### config.mk
export PLATFORM = ihp-sg13g2
export DESIGN_NAME = alt_ddrx_lookahead_cache_flat
export DESIGN_NICKNAME = d
export VERILOG_FILES = /design/src/rtl/alt_ddrx_lookahead_cache_if.sv /design/src/rtl/alt_ddrx_lookahead_cache.sv /design/src/flat_wrapper.sv
export SDC_FILE = /design/constraint.sdc
export NUM_CORES = 1
export LEC_CHECK = 0
export ABC_AREA = 1
export BUFFER_PORTS_ARGS = -buffer_cell sg13g2_buf_2
export CAP_MARGIN = 30
export CORE_UTILIZATION = 32
export CTS_CLUSTER_DIAMETER = 40
export DETAILED_ROUTE_END_ITERATION = 8
export HOLD_SLACK_MARGIN = 0.15
export PLACE_DENSITY = 0.78
export SYNTH_ARGS = -nofsm -noshare
export SYNTH_HDL_FRONTEND = slang
export SYNTH_SLANG_ARGS = --single-unit
export TNS_END_PERCENT = 10
### constraint.sdc
create_clock -name ctl_clk -period 2.45 [get_ports ctl_clk]
set_input_delay 0.49 -clock ctl_clk [delete_from_list [all_inputs] [get_ports ctl_clk]]
set_output_delay 0.49 -clock ctl_clk [all_outputs]
set_load 0.03 [all_outputs]
### src/rtl/alt_ddrx_lookahead_cache_if.sv
// Bundle of the fetch/status signals that connect the lookahead cache to
// the bank/timer tracker (inputs) and the command-selection FSM (outputs).
interface alt_ddrx_lookahead_cache_if #(
    parameter int MEM_IF_CS_WIDTH      = 4,
    parameter int CTL_LOOK_AHEAD_DEPTH = 4,
    parameter int CTL_CMD_QUEUE_DEPTH  = 8,
    parameter int CNT_W                = 2
);
    localparam int D    = CTL_LOOK_AHEAD_DEPTH;
    localparam int SH_W = $clog2(CTL_LOOK_AHEAD_DEPTH + 2);

    logic [CNT_W-1:0]             fetch_count;
    logic                         ecc_fetch_error_addr;
    logic                         flush;
    logic [CTL_CMD_QUEUE_DEPTH:0] cmd_is_valid;

    logic [MEM_IF_CS_WIDTH-1:0] in_cs_all_banks_closed;
    logic [MEM_IF_CS_WIDTH-1:0] in_cs_can_precharge_all;
    logic [MEM_IF_CS_WIDTH-1:0] in_cs_can_refresh;
    logic [MEM_IF_CS_WIDTH-1:0] in_cs_can_self_refresh;
    logic [MEM_IF_CS_WIDTH-1:0] in_cs_can_power_down;
    logic [MEM_IF_CS_WIDTH-1:0] in_cs_can_exit_power_saving_mode;
    logic [MEM_IF_CS_WIDTH-1:0] in_cs_zq_cal_req;
    logic [MEM_IF_CS_WIDTH-1:0] in_cs_power_down_req;
    logic [MEM_IF_CS_WIDTH-1:0] in_cs_refresh_req;

    logic [D:0] in_cmd_bank_is_open;
    logic [D:0] in_cmd_row_is_open;
    logic [D:0] in_cmd_can_write;
    logic [D:0] in_cmd_can_read;
    logic [D:0] in_cmd_can_activate;
    logic [D:0] in_cmd_can_precharge;

    logic [MEM_IF_CS_WIDTH-1:0] out_cs_all_banks_closed;
    logic [MEM_IF_CS_WIDTH-1:0] out_cs_can_precharge_all;
    logic [MEM_IF_CS_WIDTH-1:0] out_cs_can_refresh;
    logic [MEM_IF_CS_WIDTH-1:0] out_cs_can_self_refresh;
    logic [MEM_IF_CS_WIDTH-1:0] out_cs_can_power_down;
    logic [MEM_IF_CS_WIDTH-1:0] out_cs_can_exit_power_saving_mode;
    logic [MEM_IF_CS_WIDTH-1:0] out_cs_zq_cal_req;
    logic [MEM_IF_CS_WIDTH-1:0] out_cs_power_down_req;
    logic [MEM_IF_CS_WIDTH-1:0] out_cs_refresh_req;

    logic [D:0]      out_cmd_bank_is_open;
    logic [D:0]      out_cmd_row_is_open;
    logic [D:0]      out_cmd_can_write;
    logic [D:0]      out_cmd_can_read;
    logic [D:0]      out_cmd_can_activate;
    logic [D:0]      out_cmd_can_precharge;
    logic [D:0]      out_cmd_info_valid;
    logic [SH_W-1:0] out_status_shift;

    modport master (
        output fetch_count, ecc_fetch_error_addr, flush, cmd_is_valid,
        output in_cs_all_banks_closed, in_cs_can_precharge_all, in_cs_can_refresh,
        output in_cs_can_self_refresh, in_cs_can_power_down, in_cs_can_exit_power_saving_mode,
        output in_cs_zq_cal_req, in_cs_power_down_req, in_cs_refresh_req,
        output in_cmd_bank_is_open, in_cmd_row_is_open, in_cmd_can_write,
        output in_cmd_can_read, in_cmd_can_activate, in_cmd_can_precharge,
        input  out_cs_all_banks_closed, out_cs_can_precharge_all, out_cs_can_refresh,
        input  out_cs_can_self_refresh, out_cs_can_power_down, out_cs_can_exit_power_saving_mode,
        input  out_cs_zq_cal_req, out_cs_power_down_req, out_cs_refresh_req,
        input  out_cmd_bank_is_open, out_cmd_row_is_open, out_cmd_can_write,
        input  out_cmd_can_read, out_cmd_can_activate, out_cmd_can_precharge,
        input  out_cmd_info_valid, out_status_shift
    );

    modport slave (
        input  fetch_count, ecc_fetch_error_addr, flush, cmd_is_valid,
        input  in_cs_all_banks_closed, in_cs_can_precharge_all, in_cs_can_refresh,
        input  in_cs_can_self_refresh, in_cs_can_power_down, in_cs_can_exit_power_saving_mode,
        input  in_cs_zq_cal_req, in_cs_power_down_req, in_cs_refresh_req,
        input  in_cmd_bank_is_open, in_cmd_row_is_open, in_cmd_can_write,
        input  in_cmd_can_read, in_cmd_can_activate, in_cmd_can_precharge,
        output out_cs_all_banks_closed, out_cs_can_precharge_all, out_cs_can_refresh,
        output out_cs_can_self_refresh, out_cs_can_power_down, out_cs_can_exit_power_saving_mode,
        output out_cs_zq_cal_req, out_cs_power_down_req, out_cs_refresh_req,
        output out_cmd_bank_is_open, out_cmd_row_is_open, out_cmd_can_write,
        output out_cmd_can_read, out_cmd_can_activate, out_cmd_can_precharge,
        output out_cmd_info_valid, out_status_shift
    );
endinterface

### src/rtl/alt_ddrx_lookahead_cache.sv
// Lookahead command-status cache: realigns tracker status vectors to the
// post-fetch queue order (including tracker lag) and generates the
// current-command info-valid with post-fetch / post-ECC deassert windows.
module alt_ddrx_lookahead_cache #(
    parameter int MEM_IF_CS_WIDTH      = 4,
    parameter int CTL_LOOK_AHEAD_DEPTH = 4,
    parameter int CTL_CMD_QUEUE_DEPTH  = 8,
    parameter int FETCH_MAX            = 2,
    parameter int CNT_W                = 2,
    parameter int STATUS_LATENCY       = 0,
    parameter int ROW_LATENCY          = 1,
    parameter int FETCH_GAP            = 1,
    parameter int ECC_GAP              = 1
) (
    input  logic                         ctl_clk,
    input  logic                         ctl_reset_n,
    alt_ddrx_lookahead_cache_if.slave    bus
);
    localparam int D       = CTL_LOOK_AHEAD_DEPTH;
    localparam int SH_W    = $clog2(D + 2);
    localparam int HIST_D  = (STATUS_LATENCY > ROW_LATENCY) ? STATUS_LATENCY : ROW_LATENCY;
    localparam int HD      = (HIST_D > 0) ? HIST_D : 1;
    localparam int MAX_GAP = (FETCH_GAP > ECC_GAP) ? FETCH_GAP : ECC_GAP;
    localparam int HOLD_W  = (MAX_GAP > 1) ? $clog2(MAX_GAP) : 1;
    localparam int unsigned SAT = D + 1;

    localparam logic [CNT_W-1:0]  FMAX_C = CNT_W'(FETCH_MAX);
    localparam logic [HOLD_W-1:0] FG_M1  = HOLD_W'(FETCH_GAP - 1);
    localparam logic [HOLD_W-1:0] EG_M1  = HOLD_W'(ECC_GAP - 1);
    localparam logic [HOLD_W-1:0] MG_M1  = HOLD_W'(MAX_GAP - 1);

    // Total queue movement seen by a tracker output that lags by 'taps'
    // cycles: this cycle's fetch plus the last 'taps' fetches, capped at D+1
    // (everything shifted out).
    function automatic logic [SH_W-1:0] sat_shift(
        input logic [CNT_W-1:0]         now,
        input logic [HD-1:0][CNT_W-1:0] hist,
        input int unsigned              taps
    );
        int unsigned acc;
        acc = 32'(now);
        for (int unsigned k = 0; k < HD; k++) begin
            if (k < taps) acc = acc + 32'(hist[k]);
        end
        if (acc > SAT) acc = SAT;
        return SH_W'(acc);
    endfunction

    logic [CNT_W-1:0]         fc_sat;
    logic                     fetch_ev;
    logic                     any_ev;
    logic [HD-1:0][CNT_W-1:0] hist_q, hist_d, hist_view;
    logic [HOLD_W-1:0]        hold_cnt_q, hold_cnt_d;
    logic                     pending_q, pending_d;
    logic                     valid_r_q, valid_r_d;
    logic                     valid0;
    logic [SH_W-1:0]          shift_s, shift_r;
    logic [CTL_CMD_QUEUE_DEPTH:0] cmd_valid_sh;

    assign fc_sat   = (bus.fetch_count > FMAX_C) ? FMAX_C : bus.fetch_count;
    assign fetch_ev = (bus.fetch_count != '0);
    assign any_ev   = fetch_ev | bus.ecc_fetch_error_addr;

    // A flush cycle realigns with its own fetch only; history is discarded.
    assign hist_view = bus.flush ? '0 : hist_q;
    assign shift_s   = sat_shift(fc_sat, hist_view, STATUS_LATENCY);
    assign shift_r   = sat_shift(fc_sat, hist_view, ROW_LATENCY);

    // Fetch history shift register (newest at index 0), cleared by flush.
    always_comb begin
        hist_d    = '0;
        hist_d[0] = fc_sat;
        for (int k = 1; k < HD; k++) hist_d[k] = hist_q[k-1];
        if (HIST_D == 0 || bus.flush) hist_d = '0;
    end

    // Current-command valid: low on events and while a gap is running.
    always_comb begin
        valid0 = valid_r_q;
        if (bus.flush)              valid0 = 1'b0;
        else if (any_ev)            valid0 = 1'b0;
        else if (hold_cnt_q != '0)  valid0 = 1'b0;
        else if (pending_q)         valid0 = 1'b1;
    end

    // Gap counter / pending / registered valid next-state.
    always_comb begin
        logic [HOLD_W-1:0] gap_m1;
        logic [HOLD_W-1:0] hold_dec;
        hold_cnt_d = hold_cnt_q;
        pending_d  = pending_q;
        valid_r_d  = valid0;
        gap_m1     = EG_M1;
        hold_dec   = (hold_cnt_q != '0) ? hold_cnt_q - HOLD_W'(1) : '0;
        if (fetch_ev && bus.ecc_fetch_error_addr) gap_m1 = MG_M1;
        else if (fetch_ev)                        gap_m1 = FG_M1;
        if (bus.flush) begin
            hold_cnt_d = '0;
            pending_d  = 1'b0;
            valid_r_d  = 1'b0;
        end else if (any_ev) begin
            // An overlapping event never shortens a window already running.
            hold_cnt_d = (hold_dec > gap_m1) ? hold_dec : gap_m1;
            pending_d  = 1'b1;
        end else begin
            if (hold_cnt_q != '0) hold_cnt_d = hold_cnt_q - HOLD_W'(1);
            if (valid0)           pending_d  = 1'b0;
        end
    end

    // State registers with asynchronous clear.
    always_ff @(posedge ctl_clk or negedge ctl_reset_n) begin
        if (!ctl_reset_n) begin
            hist_q     <= '0;
            hold_cnt_q <= '0;
            pending_q  <= 1'b0;
            valid_r_q  <= 1'b0;
        end else begin
            hist_q     <= hist_d;
            hold_cnt_q <= hold_cnt_d;
            pending_q  <= pending_d;
            valid_r_q  <= valid_r_d;
        end
    end

    // Realigned lookahead status: entry i takes the tracker entry i+S.
    assign bus.out_cmd_bank_is_open  = bus.in_cmd_bank_is_open  >> shift_s;
    assign bus.out_cmd_row_is_open   = bus.in_cmd_row_is_open   >> shift_r;
    assign bus.out_cmd_can_write     = bus.in_cmd_can_write     >> shift_s;
    assign bus.out_cmd_can_read      = bus.in_cmd_can_read      >> shift_s;
    assign bus.out_cmd_can_activate  = bus.in_cmd_can_activate  >> shift_s;
    assign bus.out_cmd_can_precharge = bus.in_cmd_can_precharge >> shift_s;
    assign bus.out_status_shift      = shift_s;

    assign cmd_valid_sh = bus.cmd_is_valid >> shift_s;

    // Info-valid: lookahead entries from the shifted queue valids; entry 0
    // is additionally gated by the current-command valid.
    always_comb begin
        bus.out_cmd_info_valid = bus.cmd_is_valid[D:0] >> shift_s;
        if (shift_s == '0) bus.out_cmd_info_valid[0] = valid0;
        else               bus.out_cmd_info_valid[0] = cmd_valid_sh[0] & valid0;
    end

    assign bus.out_cs_all_banks_closed           = bus.in_cs_all_banks_closed;
    assign bus.out_cs_can_precharge_all          = bus.in_cs_can_precharge_all;
    assign bus.out_cs_can_refresh                = bus.in_cs_can_refresh;
    assign bus.out_cs_can_self_refresh           = bus.in_cs_can_self_refresh;
    assign bus.out_cs_can_power_down             = bus.in_cs_can_power_down;
    assign bus.out_cs_can_exit_power_saving_mode = bus.in_cs_can_exit_power_saving_mode;
    assign bus.out_cs_zq_cal_req                 = bus.in_cs_zq_cal_req;
    assign bus.out_cs_power_down_req             = bus.in_cs_power_down_req;
    assign bus.out_cs_refresh_req                = bus.in_cs_refresh_req;
endmodule

### src/flat_wrapper.sv
// flat-port wrapper written by rule: the top's interface ports become plain ports
module alt_ddrx_lookahead_cache_flat 
#(
    parameter int MEM_IF_CS_WIDTH      = 4,
    parameter int CTL_LOOK_AHEAD_DEPTH = 4,
    parameter int CTL_CMD_QUEUE_DEPTH  = 8,
    parameter int FETCH_MAX            = 2,
    parameter int CNT_W                = 2,
    parameter int STATUS_LATENCY       = 0,
    parameter int ROW_LATENCY          = 1,
    parameter int FETCH_GAP            = 1,
    parameter int ECC_GAP              = 1
)
  (ctl_clk, ctl_reset_n, bus_fetch_count, bus_ecc_fetch_error_addr, bus_flush, bus_cmd_is_valid, bus_in_cs_all_banks_closed, bus_in_cs_can_precharge_all, bus_in_cs_can_refresh, bus_in_cs_can_self_refresh, bus_in_cs_can_power_down, bus_in_cs_can_exit_power_saving_mode, bus_in_cs_zq_cal_req, bus_in_cs_power_down_req, bus_in_cs_refresh_req, bus_in_cmd_bank_is_open, bus_in_cmd_row_is_open, bus_in_cmd_can_write, bus_in_cmd_can_read, bus_in_cmd_can_activate, bus_in_cmd_can_precharge, bus_out_cs_all_banks_closed, bus_out_cs_can_precharge_all, bus_out_cs_can_refresh, bus_out_cs_can_self_refresh, bus_out_cs_can_power_down, bus_out_cs_can_exit_power_saving_mode, bus_out_cs_zq_cal_req, bus_out_cs_power_down_req, bus_out_cs_refresh_req, bus_out_cmd_bank_is_open, bus_out_cmd_row_is_open, bus_out_cmd_can_write, bus_out_cmd_can_read, bus_out_cmd_can_activate, bus_out_cmd_can_precharge, bus_out_cmd_info_valid, bus_out_status_shift);
  alt_ddrx_lookahead_cache_if #(.MEM_IF_CS_WIDTH(MEM_IF_CS_WIDTH), .CTL_LOOK_AHEAD_DEPTH(CTL_LOOK_AHEAD_DEPTH), .CTL_CMD_QUEUE_DEPTH(CTL_CMD_QUEUE_DEPTH), .CNT_W(CNT_W)) bus_i ();
  input  logic ctl_clk;
  input  logic ctl_reset_n;
  input wire logic [$bits(bus_i.fetch_count)-1:0] bus_fetch_count;
  input wire logic [$bits(bus_i.ecc_fetch_error_addr)-1:0] bus_ecc_fetch_error_addr;
  input wire logic [$bits(bus_i.flush)-1:0] bus_flush;
  input wire logic [$bits(bus_i.cmd_is_valid)-1:0] bus_cmd_is_valid;
  input wire logic [$bits(bus_i.in_cs_all_banks_closed)-1:0] bus_in_cs_all_banks_closed;
  input wire logic [$bits(bus_i.in_cs_can_precharge_all)-1:0] bus_in_cs_can_precharge_all;
  input wire logic [$bits(bus_i.in_cs_can_refresh)-1:0] bus_in_cs_can_refresh;
  input wire logic [$bits(bus_i.in_cs_can_self_refresh)-1:0] bus_in_cs_can_self_refresh;
  input wire logic [$bits(bus_i.in_cs_can_power_down)-1:0] bus_in_cs_can_power_down;
  input wire logic [$bits(bus_i.in_cs_can_exit_power_saving_mode)-1:0] bus_in_cs_can_exit_power_saving_mode;
  input wire logic [$bits(bus_i.in_cs_zq_cal_req)-1:0] bus_in_cs_zq_cal_req;
  input wire logic [$bits(bus_i.in_cs_power_down_req)-1:0] bus_in_cs_power_down_req;
  input wire logic [$bits(bus_i.in_cs_refresh_req)-1:0] bus_in_cs_refresh_req;
  input wire logic [$bits(bus_i.in_cmd_bank_is_open)-1:0] bus_in_cmd_bank_is_open;
  input wire logic [$bits(bus_i.in_cmd_row_is_open)-1:0] bus_in_cmd_row_is_open;
  input wire logic [$bits(bus_i.in_cmd_can_write)-1:0] bus_in_cmd_can_write;
  input wire logic [$bits(bus_i.in_cmd_can_read)-1:0] bus_in_cmd_can_read;
  input wire logic [$bits(bus_i.in_cmd_can_activate)-1:0] bus_in_cmd_can_activate;
  input wire logic [$bits(bus_i.in_cmd_can_precharge)-1:0] bus_in_cmd_can_precharge;
  output wire logic [$bits(bus_i.out_cs_all_banks_closed)-1:0] bus_out_cs_all_banks_closed;
  output wire logic [$bits(bus_i.out_cs_can_precharge_all)-1:0] bus_out_cs_can_precharge_all;
  output wire logic [$bits(bus_i.out_cs_can_refresh)-1:0] bus_out_cs_can_refresh;
  output wire logic [$bits(bus_i.out_cs_can_self_refresh)-1:0] bus_out_cs_can_self_refresh;
  output wire logic [$bits(bus_i.out_cs_can_power_down)-1:0] bus_out_cs_can_power_down;
  output wire logic [$bits(bus_i.out_cs_can_exit_power_saving_mode)-1:0] bus_out_cs_can_exit_power_saving_mode;
  output wire logic [$bits(bus_i.out_cs_zq_cal_req)-1:0] bus_out_cs_zq_cal_req;
  output wire logic [$bits(bus_i.out_cs_power_down_req)-1:0] bus_out_cs_power_down_req;
  output wire logic [$bits(bus_i.out_cs_refresh_req)-1:0] bus_out_cs_refresh_req;
  output wire logic [$bits(bus_i.out_cmd_bank_is_open)-1:0] bus_out_cmd_bank_is_open;
  output wire logic [$bits(bus_i.out_cmd_row_is_open)-1:0] bus_out_cmd_row_is_open;
  output wire logic [$bits(bus_i.out_cmd_can_write)-1:0] bus_out_cmd_can_write;
  output wire logic [$bits(bus_i.out_cmd_can_read)-1:0] bus_out_cmd_can_read;
  output wire logic [$bits(bus_i.out_cmd_can_activate)-1:0] bus_out_cmd_can_activate;
  output wire logic [$bits(bus_i.out_cmd_can_precharge)-1:0] bus_out_cmd_can_precharge;
  output wire logic [$bits(bus_i.out_cmd_info_valid)-1:0] bus_out_cmd_info_valid;
  output wire logic [$bits(bus_i.out_status_shift)-1:0] bus_out_status_shift;
  assign bus_i.fetch_count = bus_fetch_count;
  assign bus_i.ecc_fetch_error_addr = bus_ecc_fetch_error_addr;
  assign bus_i.flush = bus_flush;
  assign bus_i.cmd_is_valid = bus_cmd_is_valid;
  assign bus_i.in_cs_all_banks_closed = bus_in_cs_all_banks_closed;
  assign bus_i.in_cs_can_precharge_all = bus_in_cs_can_precharge_all;
  assign bus_i.in_cs_can_refresh = bus_in_cs_can_refresh;
  assign bus_i.in_cs_can_self_refresh = bus_in_cs_can_self_refresh;
  assign bus_i.in_cs_can_power_down = bus_in_cs_can_power_down;
  assign bus_i.in_cs_can_exit_power_saving_mode = bus_in_cs_can_exit_power_saving_mode;
  assign bus_i.in_cs_zq_cal_req = bus_in_cs_zq_cal_req;
  assign bus_i.in_cs_power_down_req = bus_in_cs_power_down_req;
  assign bus_i.in_cs_refresh_req = bus_in_cs_refresh_req;
  assign bus_i.in_cmd_bank_is_open = bus_in_cmd_bank_is_open;
  assign bus_i.in_cmd_row_is_open = bus_in_cmd_row_is_open;
  assign bus_i.in_cmd_can_write = bus_in_cmd_can_write;
  assign bus_i.in_cmd_can_read = bus_in_cmd_can_read;
  assign bus_i.in_cmd_can_activate = bus_in_cmd_can_activate;
  assign bus_i.in_cmd_can_precharge = bus_in_cmd_can_precharge;
  assign bus_out_cs_all_banks_closed = bus_i.out_cs_all_banks_closed;
  assign bus_out_cs_can_precharge_all = bus_i.out_cs_can_precharge_all;
  assign bus_out_cs_can_refresh = bus_i.out_cs_can_refresh;
  assign bus_out_cs_can_self_refresh = bus_i.out_cs_can_self_refresh;
  assign bus_out_cs_can_power_down = bus_i.out_cs_can_power_down;
  assign bus_out_cs_can_exit_power_saving_mode = bus_i.out_cs_can_exit_power_saving_mode;
  assign bus_out_cs_zq_cal_req = bus_i.out_cs_zq_cal_req;
  assign bus_out_cs_power_down_req = bus_i.out_cs_power_down_req;
  assign bus_out_cs_refresh_req = bus_i.out_cs_refresh_req;
  assign bus_out_cmd_bank_is_open = bus_i.out_cmd_bank_is_open;
  assign bus_out_cmd_row_is_open = bus_i.out_cmd_row_is_open;
  assign bus_out_cmd_can_write = bus_i.out_cmd_can_write;
  assign bus_out_cmd_can_read = bus_i.out_cmd_can_read;
  assign bus_out_cmd_can_activate = bus_i.out_cmd_can_activate;
  assign bus_out_cmd_can_precharge = bus_i.out_cmd_can_precharge;
  assign bus_out_cmd_info_valid = bus_i.out_cmd_info_valid;
  assign bus_out_status_shift = bus_i.out_status_shift;
  alt_ddrx_lookahead_cache #(.MEM_IF_CS_WIDTH(MEM_IF_CS_WIDTH), .CTL_LOOK_AHEAD_DEPTH(CTL_LOOK_AHEAD_DEPTH), .CTL_CMD_QUEUE_DEPTH(CTL_CMD_QUEUE_DEPTH), .FETCH_MAX(FETCH_MAX), .CNT_W(CNT_W), .STATUS_LATENCY(STATUS_LATENCY), .ROW_LATENCY(ROW_LATENCY), .FETCH_GAP(FETCH_GAP), .ECC_GAP(ECC_GAP)) u_core (.ctl_clk(ctl_clk), .ctl_reset_n(ctl_reset_n), .bus(bus_i));
endmodule
After elaboration in Yosys (flattened, before gate mapping)
Cells that the tools add are included.

Input port bits: 81. Word-level logic and storage cells: 39. Register bits: 5.

Bitwise gates (word level): 2. Shift-type cells: 8. Reductions and logical operators: 3. Mux-type cells: 17. $add $sub $neg: 2. Magnitude comparators: 3.

Operators by type and width (count): $gt A32 B3 Y1 const B (1); $shr A5 B2 Y5 (6); $mux W1 (13); $shr A9 B2 Y1 (1); $mux W2 (3); $shr A5 B3 Y5 (1); $add A2 B2 Y3 (1); $logic_not A3 Y1 (1); $mux W3 (1); $reduce_bool A3 Y1 (1); $gt A2 B2 Y1 const B (1); $reduce_bool A2 Y1 (1); $and A1 B1 Y1 (1); $gt A1 B1 Y1 const B (1); $or A1 B1 Y1 (1); $sub A1 B1 Y1 const B (1).

Logic depth before layout (Yosys ltp)
Gate-level depths: netlist of run 1.

Depth after elaboration: 7. Mapped depth: 9. Mapped depth without buffers: 8.

Worst setup path before layout of run 1
OpenSTA, ideal clock, no wires.

Kind: input-to-output. From: input bus_fetch_count[1]. To: output bus_out_cmd_row_is_open[1]. Path buffers: 1. Path slack: 796 ps. Required time: 1960 ps. Arrival: 1164 ps. Stages: 8. Path through: inv_2 -> nand2_1 -> buf_4 -> nand2_1 -> nand2_2 -> nand2_1 -> o21ai_1 -> o21ai_1.

Longest elaborated chain between the ends: 6.

Ends and longest elaborated chain: start, declared (RTL line flat_wrapper.sv:18) `input wire logic [$bits(bus_i.fetch_count)-1:0] bus_fetch_count;`; $gt A2 B2 Y1 (RTL line alt_ddrx_lookahead_cache.sv:60) `assign fc_sat = (bus.fetch_count > FMAX_C) ? FMAX_C : bus.fetch_count;`; $mux W2 (*) (RTL line alt_ddrx_lookahead_cache.sv:60); $add A2 B2 Y3 (*) (RTL line alt_ddrx_lookahead_cache.sv:43) `if (k < taps) acc = acc + 32'(hist[k]);`; $gt A32 B3 Y1 (RTL line alt_ddrx_lookahead_cache.sv:45) `if (acc > SAT) acc = SAT;`; $mux W3 (*) (RTL line alt_ddrx_lookahead_cache.sv:45); $shr A5 B3 Y5 (*) (RTL line alt_ddrx_lookahead_cache.sv:128) `assign bus.out_cmd_row_is_open = bus.in_cmd_row_is_open >> shift_r;`; end, declared (RTL line flat_wrapper.sv:47) `output wire logic [$bits(bus_i.out_cmd_row_is_open)-1:0] bus_out_cmd_row_is_open;`.

Every way passes the cells marked *; elsewhere a longest branch is shown, timed or not.

Final worst setup path of run 1
From: input bus_fetch_count[1]. To: output bus_out_cmd_can_activate[1].

Longest elaborated chain between the ends: 3.

Ends and longest elaborated chain: $gt A2 B2 Y1 (RTL line alt_ddrx_lookahead_cache.sv:60); $mux W2 (*) (RTL line alt_ddrx_lookahead_cache.sv:60); $shr A5 B2 Y5 (*) (RTL line alt_ddrx_lookahead_cache.sv:131) `assign bus.out_cmd_can_activate = bus.in_cmd_can_activate >> shift_s;`; end, declared (RTL line flat_wrapper.sv:50) `output wire logic [$bits(bus_i.out_cmd_can_activate)-1:0] bus_out_cmd_can_activate;`.

Marks and branches as above.

==> metrics.cfg, run 1 <==
[layout]
fill_cells=354
layout.nets=322
diodes=0
area_growth_pct=27.1
final_cells=239
drive_gt1_share_pct=38.5

[critical_path]
worstPathCellList=buf_2 -> nor2_2 -> buf_1 -> buf_1 -> nand2_1 -> nand3_1 -> buf_2
r2r_setup_slack_ns=1.98
start_kind=input pin
crit_start=bus_fetch_count[1]
worstReg2RegStart=u_core.valid_r_q
path_class=in2out
max_stage_delay_ns=0.18
end_kind=output pin
crit_family=buffers and inverters
arrival_ns=1.35
worstPathRequired_ns=1.96
crit_fanout=8
slowest_stage=buf_1
crit_buf_inv=4

[routing]
dr.pass1.iters=4
avgViaCountPerCell=4.96
antenna_left=0
vias=1185
drc=0
wl_mm=4.90
drtIter0Drc=55
wl_per_cell_um=20.5

[yosys]
yosysTopAreaCell=nand2_1
synth_cells=196
netlist_top_cells_area=nand2_1, buf_1, dfrbpq_1
synth_top_area_share_pct=28.7
yosysWarnings=1
synthesis.area_mm2=0.00169
syn_area_per_cell_um2=8.64
synth_nets=277
ys_types=20
seq_area_frac_synth_pct=11.6
synth_seq_cells=4
synth_most_common_cell=nand2_1
synth_commonest_cells=nand2_1, buf_1, nand3_1
synthFlopType=dfrbpq_1

[timing]
relSlewSlack_pct=92.8
max_freq_mhz=542
slew_violations=0
setup_viol=0
grt_setup_unrepaired=no
finalSetupTns_ns=0
fin_crit_ns=1.84
drv_fanout=0
period_share_pct=75.3
hold_violations=0
worst_clock_skew_ns=0.00000520
tightest_slew_ns=0.180

[clock_network]
path_clk_slew_ns=0.03
cts_tree=done
root_buffer=buf_4
clk_path_buf_depth=2
cts_resized=0
cts_buffers=3
numClockSinks=4
cts_setup_buffers=0
clock_latency_ns=0.15
cts_hold_buffers=0
cts_max_level=1

[global_routing]
gr-max-usage-layer=Metal2
grt_pass1_wl_mm=7.53
antenna_found_initial=0
grt_max_degree=9
gr-usage-metal4_pct=0.0847
grt_pass1_vias=1196
grt_overflow=0
metal3_usage_pct=8.89
grt_use_total_pct=5.79
use_metal2_pct=14.9

[floorplanning]
start_util_pct=34.6
tapCellCount=0
io_pins=155
fp.dieArea_mm2=0.0116
dieWidth_um=108
num_rows=18
core_area_mm2=0.00490
die_h_um=108

[place]
dp_hpwl_mm=4.29
gp_congestion=0.571
portBuffers=76
dp.cells=236

[status]
status=finished clean

[worst_hold_path]
min-delay-start=u_core.pending_q
hold_path.class=reg2reg

[power_and_ir_drop]
power.density_mw_per_mm2=145
vdd.ir_drop.worst_mv=1.01
p_leak_nw=176

[flow_run]
maxCapViolCount=0

## flip-flops by register name, summed over array words and instances (netlist names)
name,count
u_core.valid_r_q,1
u_core.pending_q,1
u_core.hist_q,2
## layer usage
layer	part of all wire (%)	wire length [µm]
Metal4	0.71	35
Metal5	0	0
Metal3	44	2160
Metal2	55	2700
## cells in the final DEF (no fill, tap or decap), types with 3 or more instances in the layout
cell type / n
buf_1: 9
buf_2: 76
buf_4: 3
dfrbpq_1: 4
inv_1: 15
inv_2: 3
nand2_1: 67
nand2_2: 6
nand3_1: 21
nor2_1: 14
o21ai_1: 10
## area by class of cell
cell class / count / area [µm²] / area share [%]
inverter: 18 / 103 / 4.81
clock buffer: 3 / 43.5 / 2.02
tie: 1 / 7.26 / 0.337
sequential: 4 / 196 / 9.11
timing repair buffer: 85 / 755 / 35.1
multi-input combinational: 128 / 1050 / 48.7
## metrics by stage
stage	util [%]	area (µm²)	hold WS, ns	worst slack [ns]	power, mW
2_1_floorplan	-	1690	0.295	0.796	0.226
6_report	43.9	2150	0.325	0.606	0.313
4_1_cts	43.9	2150	0.336	0.597	0.316
5_1_grt	43.9	2150	0.356	0.519	0.333
3_3_place_gp	43.0	2110	0.321	0.630	0.252
3_5_place_dp	43.0	2110	0.329	0.599	0.254
## power breakdown
part | internal, mW | switching, mW | total (mW)
sequential | 0.0910 | 0.000433 | 0.0914
clock | 0.0443 | 0.0157 | 0.0602
combinational | 0.0594 | 0.102 | 0.161
total | 0.195 | 0.118 | 0.313
## logic make-up (layout without fill, tap and decap cells)
kind of cell / Yosys count / after routing / share of synthesized area, %
other: 1 / 1 / 0.429
DFF: 4 / 4 / 11.6
AOI/OAI and AO/OA: 12 / 12 / 6.75
and+or+nand+nor: 116 / 116 / 55.1
buffers and inverters: 63 / 106 / 26.2
## worst reg2reg max path: stages (launching register included)
cell	delay (ns)
dfrbpq_1	0.17
o21ai_1	0.07
nor3_1	0.10
## final timing paths
kind                                               endpoint  depth (start not counted)
max in group asynchronous                  u_core.pending_q                          1
worst min-delay path                       u_core.valid_r_q                          2
min in group asynchronous                  u_core.hist_q[0]                          1
worst max-delay path            bus_out_cmd_can_activate[1]                          7
worst max register to register             u_core.valid_r_q                          2
worst min register to register             u_core.valid_r_q                          2
(Power assumes the default switching activity.)
==> inputs of run 2 (changes only) <==
--- a/config.mk
+++ b/config.mk
@@ -5,14 +5,14 @@
 export SDC_FILE = /design/constraint.sdc
 export NUM_CORES = 1
 export LEC_CHECK = 0
-export ABC_AREA = 1
+export ABC_AREA = 0
 export BUFFER_PORTS_ARGS = -buffer_cell sg13g2_buf_2
 export CAP_MARGIN = 30
 export CORE_UTILIZATION = 32
 export CTS_CLUSTER_DIAMETER = 40
 export DETAILED_ROUTE_END_ITERATION = 8
 export HOLD_SLACK_MARGIN = 0.15
-export PLACE_DENSITY = 0.78
+export PLACE_DENSITY = 0.77
 export SYNTH_ARGS = -nofsm -noshare
 export SYNTH_HDL_FRONTEND = slang
 export SYNTH_SLANG_ARGS = --single-unit
==> constraint.sdc (replaced) <==
create_clock -name ctl_clk -period 1.8 [get_ports ctl_clk]
set_input_delay 0.36 -clock ctl_clk [delete_from_list [all_inputs] [get_ports ctl_clk]]
set_output_delay 0.36 -clock ctl_clk [all_outputs]
set_load 0.03 [all_outputs]
==> run 2 against run 1 <==
  * Sequential share of layout area fell by 0.21 points
  * Clock skew hardly changed
  * Hold slack gained 0.010 ns
  * Via count barely moved
  * Critical path type unchanged
  * Global-route usage shrank 0.53 points
  * Power grew 41%
  * Routed wire length down 3.9%
  * Utilization is 2.2 points lower
  * Flip-flop and latch count unchanged
  * Clock-buffer cell count did not move
  * Critical endpoint is now bus_out_cmd_row_is_open[0]
  * Non-clock buffer count rose by 6
  * Setup slack got worse by 0.51 ns
==> metrics.cfg, run 2 <==
[timing]
relSlewSlack_pct=89.5  ; -3.4 points
worst_slack_ns=0.0926  ; -0.513 ns
slew_violations=0  ; unchanged
fin_crit_ns=1.71
hold_violations=0  ; unchanged
drv_fanout=0  ; unchanged
period_share_pct=94.9
setup_viol=0  ; unchanged
tightest_slew_ns=0.264  ; +0.0841 ns
max_freq_mhz=586
grt_setup_unrepaired=no
worst_clock_skew_ns=0.00000726  ; +0.00000205 ns
finalSetupTns_ns=0  ; unchanged

[power_and_ir_drop]
p_switching_mw=0.161  ; +37%
p_clk_share_pct=19.1  ; -0.2 points
pwr-share-seq_pct=28.5  ; -0.7 points
vdd.ir_drop.worst_mv=1.71  ; +69%
power.density_mw_per_mm2=200  ; +38%
switching_share_pct=36.6  ; -1.0 points
intPower_mw=0.279  ; +43%
power_frac_comb_pct=52.4  ; +0.9 points
p_leak_nw=202  ; +15%

[critical_path]
path_class=in2out
ff2ff_path_depth=2  ; unchanged
worstReg2RegStart=u_core.valid_r_q
crit_end=bus_out_cmd_row_is_open[0]
worstReg2RegEnd=u_core.valid_r_q
end_kind=output pin
crit_start=bus_fetch_count[0]
start_kind=input pin
r2r_setup_slack_ns=1.24  ; -0.74 ns
arrival_ns=1.35  ; about the same
worstPathRequired_ns=1.44  ; -0.52 ns
crit_fanout=6  ; -2

[yosys]
yosysWarnings=1  ; unchanged
seq_area_frac_synth_pct=11.3  ; -0.30 points
synth_nets=263  ; -5.1%
yosysTopAreaCell=buf_1
synth_top_area_share_pct=20.5  ; -8.3 points
synth_most_common_cell=buf_1
yosys.area_share.simple_pct=34.0  ; -21 points
netlist_top_cells_area=buf_1, a21oi_1, dfrbpq_1
synthesis.area_mm2=0.00174  ; +2.7%
synthMuxAreaShare_pct=4.18  ; +4.2 points
synth-compound-area-share_pct=26.2  ; +19 points
synth_cells=182  ; -7.1%
syn_area_per_cell_um2=9.55  ; +11%
synth_xor_area_share_pct=0.835  ; +0.84 points
synth_commonest_cells=buf_1, a21oi_1, nand2_1
synth_comb_area_leader=simple AND/OR/NAND/NOR gates
synthFlopType=dfrbpq_1
synth_seq_cells=4  ; unchanged
ys_types=22  ; +10%

[global_routing]
grt_overflow=0  ; unchanged
antenna_found_initial=0  ; unchanged
grt_max_degree=9  ; unchanged
grt_use_total_pct=5.26  ; -0.53 points
grt_pass1_wl_mm=7.12  ; -5.5%
grt_pass1_vias=1114  ; -6.9%

[routing]
wl_mm=4.71  ; -3.9%
avgViaCountPerCell=5.24  ; +5.7%
dr.pass1.iters=4  ; unchanged
wl_per_cell_um=20.8  ; +1.6%
drtIter0Drc=60  ; +9.1%
vias=1184  ; -0.084%
antenna_left=0  ; unchanged
drc=0  ; unchanged

[layout]
top_register=u_core.hist_q
multi_input_area_mm2=0.00113  ; +8.3%
fill_cells=367  ; +3.7%
design_area_mm2=0.00220  ; +2.4%
fin_util_pct=41.8  ; -2.2 points
layout.nets=309  ; -4.0%
mostFrequentLayoutCell=buf_2
diodes=0  ; unchanged
largest_reg_flops=2  ; unchanged
final_cell_mix=buf_2, nand2_1, a21oi_1
drive_gt1_share_pct=35.8  ; -2.7 points
reg_top3=u_core.hist_q (2), u_core.pending_q (1), u_core.valid_r_q (1)
seqCellArea_um2=196  ; unchanged
area_growth_pct=26.7

[clock_network]
root_buffer=buf_4
clock_latency_ns=0.15  ; about the same
cts_tree=done
cts_resized=0  ; unchanged
cts_buffers=3  ; unchanged
cts_hold_buffers=0  ; unchanged
cts_setup_buffers=0  ; unchanged
cts_max_level=1  ; unchanged
path_clk_slew_ns=0.03  ; about the same
clk_path_buf_depth=2  ; unchanged
numClockSinks=4  ; unchanged

[place]
dp_slack_ns=0.0922  ; -0.507 ns
placed_area_mm2=0.00216  ; +2.4%
gp_congestion=0.569  ; -0.40%
portBuffers=76  ; unchanged
dp_hpwl_mm=4.08  ; -4.7%

[floorplanning]
core_area_mm2=0.00527  ; +7.7%
dieWidth_um=109  ; +0.90%
start_util_pct=33.0  ; -1.6 points
fp.dieArea_mm2=0.0118  ; +1.8%
die_h_um=109  ; +0.90%
tapCellCount=0  ; unchanged
num_rows=19  ; +1
io_pins=155  ; unchanged

[worst_hold_path]
hold_path.class=reg2reg

[status]
status=finished clean

[flow_run]
maxCapViolCount=0  ; unchanged

[run 2: cell types whose count changed after synthesis, sizes merged, moves of 4 or more]
| cell | before | now |
|---|---|---|
| inv | 18 | 4 |
| nand3 | 21 | 2 |
| nand2 | 73 | 26 |
| nand2b | 3 | 7 |
| buf | 45 | 50 |
| mux2 | 0 | 4 |
| and2 | 0 | 8 |
| nor2b | 0 | 21 |
| a21oi | 1 | 26 |
| nor2 | 16 | 1 |
| o21ai | 10 | 19 |
[run 2: layer usage]
metal   wire length, µm  GRT usage [%]  part of all wire [%]  vias to the layer above
Metal5                0              0                     0                        -
Metal1                -              -                     -                      647
Metal3             1970           7.46                    42                       14
Metal2             2710           14.3                    58                      523
Metal4               20          0.283                  0.42                        0
[run 2: worst max-delay path, cell delays in order]
cell	delay, ns
buf_2	0.08
nor2b_2	0.16
xnor2_1	0.25
mux2_1	0.23
nand2_1	0.05
nand3_1	0.08
buf_2	0.12
[run 2: logic make-up after synthesis]
group / after synthesis
simple gates: 69
mux: 4
compound gates: 49
flops: 4
xor+xnor: 1
buf+inv: 54
other cells: 1
[run 2: worst min path at each step]
stage                     cells past startpoint             start          endpoint
after floorplan                               2  u_core.pending_q  u_core.valid_r_q
after global routing                          2         bus_flush  u_core.pending_q
final                                         2  u_core.pending_q  u_core.valid_r_q
after detailed placement                      2  u_core.pending_q  u_core.valid_r_q
after global placement                        2  u_core.pending_q  u_core.valid_r_q
after CTS                                     2  u_core.pending_q  u_core.valid_r_q
[run 2: through the flow]
stage | total power [mW] | hold WS (ns) | cells
after floorplan | 0.322 | 0.300 | 182
final | 0.441 | 0.335 | 226
after global routing | 0.466 | 0.347 | 226
after CTS | 0.443 | 0.336 | 226
after detailed placement | 0.358 | 0.326 | 223
after global placement | 0.356 | 0.335 | 223
[run 2: cell type report]
cell class	instances	share of cell area [%]
clock buffers	3	1.98
inverters	4	0.988
multi-input cells	123	51.5
flip-flops and latches	4	8.90
tie cells	1	0.329
repair buffers	91	36.3
[run 2: power groups by stage]
| stage | clock (mW) | sequential (mW) | combinational (mW) |
|---|---|---|---|
| 5_1_grt | 0.0907 | 0.126 | 0.250 |
| 3_3_place_gp | 0 | 0.126 | 0.230 |
| 6_report | 0.0840 | 0.126 | 0.231 |
| 3_5_place_dp | 0 | 0.126 | 0.232 |
| 4_1_cts | 0.0856 | 0.126 | 0.232 |
| 2_1_floorplan | 0 | 0.126 | 0.196 |
==> inputs of run 3 (changes only) <==
--- a/config.mk
+++ b/config.mk
@@ -8,11 +8,11 @@
 export ABC_AREA = 0
 export BUFFER_PORTS_ARGS = -buffer_cell sg13g2_buf_2
 export CAP_MARGIN = 30
-export CORE_UTILIZATION = 32
+export CORE_UTILIZATION = 34
 export CTS_CLUSTER_DIAMETER = 40
 export DETAILED_ROUTE_END_ITERATION = 8
 export HOLD_SLACK_MARGIN = 0.15
-export PLACE_DENSITY = 0.77
+export PLACE_DENSITY = 0.82
 export SYNTH_ARGS = -nofsm -noshare
 export SYNTH_HDL_FRONTEND = slang
 export SYNTH_SLANG_ARGS = --single-unit
==> run 3 against run 2 <==
  * Clock-buffer cell count stayed put
  * Register-to-register slack worse by 0.02 ns
  * Largest power group unchanged
  * Final area is 0.58% higher
  * Highest routed layer unchanged
==> metrics.cfg, run 3 (synthesized netlist as in run 2, its figures left out) <==
[layout]
design_area_mm2=0.00222  ; +0.58%
mostFrequentLayoutCell=buf_2
fin_util_pct=45.8  ; +4.1 points
diodes=0  ; unchanged
layout.nets=311  ; +0.65%
largest_reg_flops=2  ; unchanged
drive_gt1_share_pct=35.1  ; -0.75 points
fill_cells=338  ; -7.9%
top_register=u_core.hist_q
area_growth_pct=27.5
final_cells=228  ; +0.88%
final_cell_mix=buf_2, nand2_1, a21oi_1
reg_top3=u_core.hist_q (2), u_core.pending_q (1), u_core.valid_r_q (1)

[floorplanning]
fp.dieArea_mm2=0.0113  ; -4.0%
num_rows=18  ; -1
io_pins=155  ; unchanged
tapCellCount=0  ; unchanged
dieWidth_um=107  ; -2.0%
start_util_pct=36.0  ; +3.0 points
core_area_mm2=0.00483  ; -8.4%
die_h_um=107  ; -2.0%

[global_routing]
grt_overflow=0  ; unchanged
metal3_usage_pct=9.68  ; +2.2 points
gr-max-usage-layer=Metal2
gr-usage-metal4_pct=0.217  ; -0.066 points
grt_max_degree=9  ; unchanged
grt_use_total_pct=6.21  ; +0.95 points
antenna_found_initial=0  ; unchanged
grt_pass1_wl_mm=7.77  ; +9.1%
grt_pass1_vias=1203  ; +8.0%
use_metal2_pct=15.7  ; +1.4 points

[critical_path]
r2r_setup_slack_ns=1.22  ; -0.02 ns
path_class=in2out
ff2ff_path_depth=2  ; unchanged
start_kind=input pin
end_kind=output pin
worstPathRequired_ns=1.44  ; about the same
crit_fanout=5  ; -1
arrival_ns=1.30  ; -0.05 ns

[power_and_ir_drop]
vdd.ir_drop.worst_mv=1.25  ; -27%
power.density_mw_per_mm2=199  ; -0.31%
p_leak_nw=172  ; -15%
total_power_mw=0.442  ; +0.26%

[place]
gp_congestion=0.559  ; -1.6%
dp_hpwl_mm=4.38  ; +7.2%
portBuffers=76  ; unchanged
dp_slack_ns=0.150  ; +0.0574 ns
placed_area_mm2=0.00217  ; +0.59%
dp.cells=225  ; +0.90%

[clock_network]
clk_path_buf_depth=2  ; unchanged
numClockSinks=4  ; unchanged
path_clk_slew_ns=0.03  ; about the same
clock_latency_ns=0.15  ; about the same
cts_tree=done
root_buffer=buf_4
cts_buffers=3  ; unchanged
cts_hold_buffers=0  ; unchanged
cts_resized=0  ; unchanged
cts_max_level=1  ; unchanged
cts_setup_buffers=0  ; unchanged

[timing]
finalSetupTns_ns=0  ; unchanged
grt_setup_unrepaired=no
relSlewSlack_pct=86.5  ; -3.0 points
holdWs_ns=0.338  ; +0.00339 ns
drv_fanout=0  ; unchanged
period_share_pct=92.0  ; -2.9 points
setup_viol=0  ; unchanged
hold_violations=0  ; unchanged
max_freq_mhz=604  ; +3.2%
slew_violations=0  ; unchanged
fin_crit_ns=1.66  ; -0.0522 ns
worst_clock_skew_ns=0.0000435  ; +0.0000363 ns
tightest_slew_ns=0.339  ; +0.0754 ns
worst_slack_ns=0.145  ; +0.0522 ns

[routing]
drc=0  ; unchanged
dr_wl_metal4_um=78  ; +290%
vias=1204  ; +1.7%
metal2Wirelength_mm=2.79  ; +2.6%
wl_per_cell_um=22.0  ; +5.8%
avgViaCountPerCell=5.28  ; +0.80%
dr.pass1.iters=4  ; unchanged
wl_mm=5.03  ; +6.8%
drtIter0Drc=41  ; -32%
antenna_left=0  ; unchanged
wl_metal3_mm=2.16  ; +9.6%

[worst_hold_path]
hold_path.class=in2reg
holdPathStages=2  ; unchanged

[flow_run]
maxCapViolCount=0  ; unchanged

[status]
status=finished clean

## run 3: power by group
group	switching, mW	total [mW]	internal [mW]
combinational	0.137	0.232	0.0954
clock	0.0234	0.0839	0.0604
sequential	0.00196	0.126	0.124
## run 3: worst paths after layout
kind,start,to
max in group asynchronous,ctl_reset_n,u_core.hist_q[1]
worst max-delay path,bus_fetch_count[0],bus_out_cmd_row_is_open[0]
worst min-delay path,bus_flush,u_core.pending_q
worst min register to register,u_core.pending_q,u_core.valid_r_q
min in group asynchronous,ctl_reset_n,u_core.pending_q
worst max register to register,u_core.valid_r_q,u_core.valid_r_q
## run 3: cell type report
class	count	area [µm²]	share of cell area, %
clock buffers	3	43.5	1.97
flip-flops and latches	4	196	8.85
multi-input cells	123	1130	51.2
inverters	4	21.8	0.983
repair buffers	93	813	36.7
tie cells	1	7.26	0.328
## run 3: metal layers
metal	part of all wire (%)	vias up
Metal5	0	-
Metal3	43	22
Metal2	55	531
Metal1	-	651
Metal4	1.6	0
## run 3: worst max-delay path: stages
cell and delay, ns:
buf_2 0.08, nor2b_2 0.16, xnor2_1 0.21, buf_1 0.14, a22oi_1 0.08, nand3b_1 0.06
nand3_1 0.07, buf_2 0.12
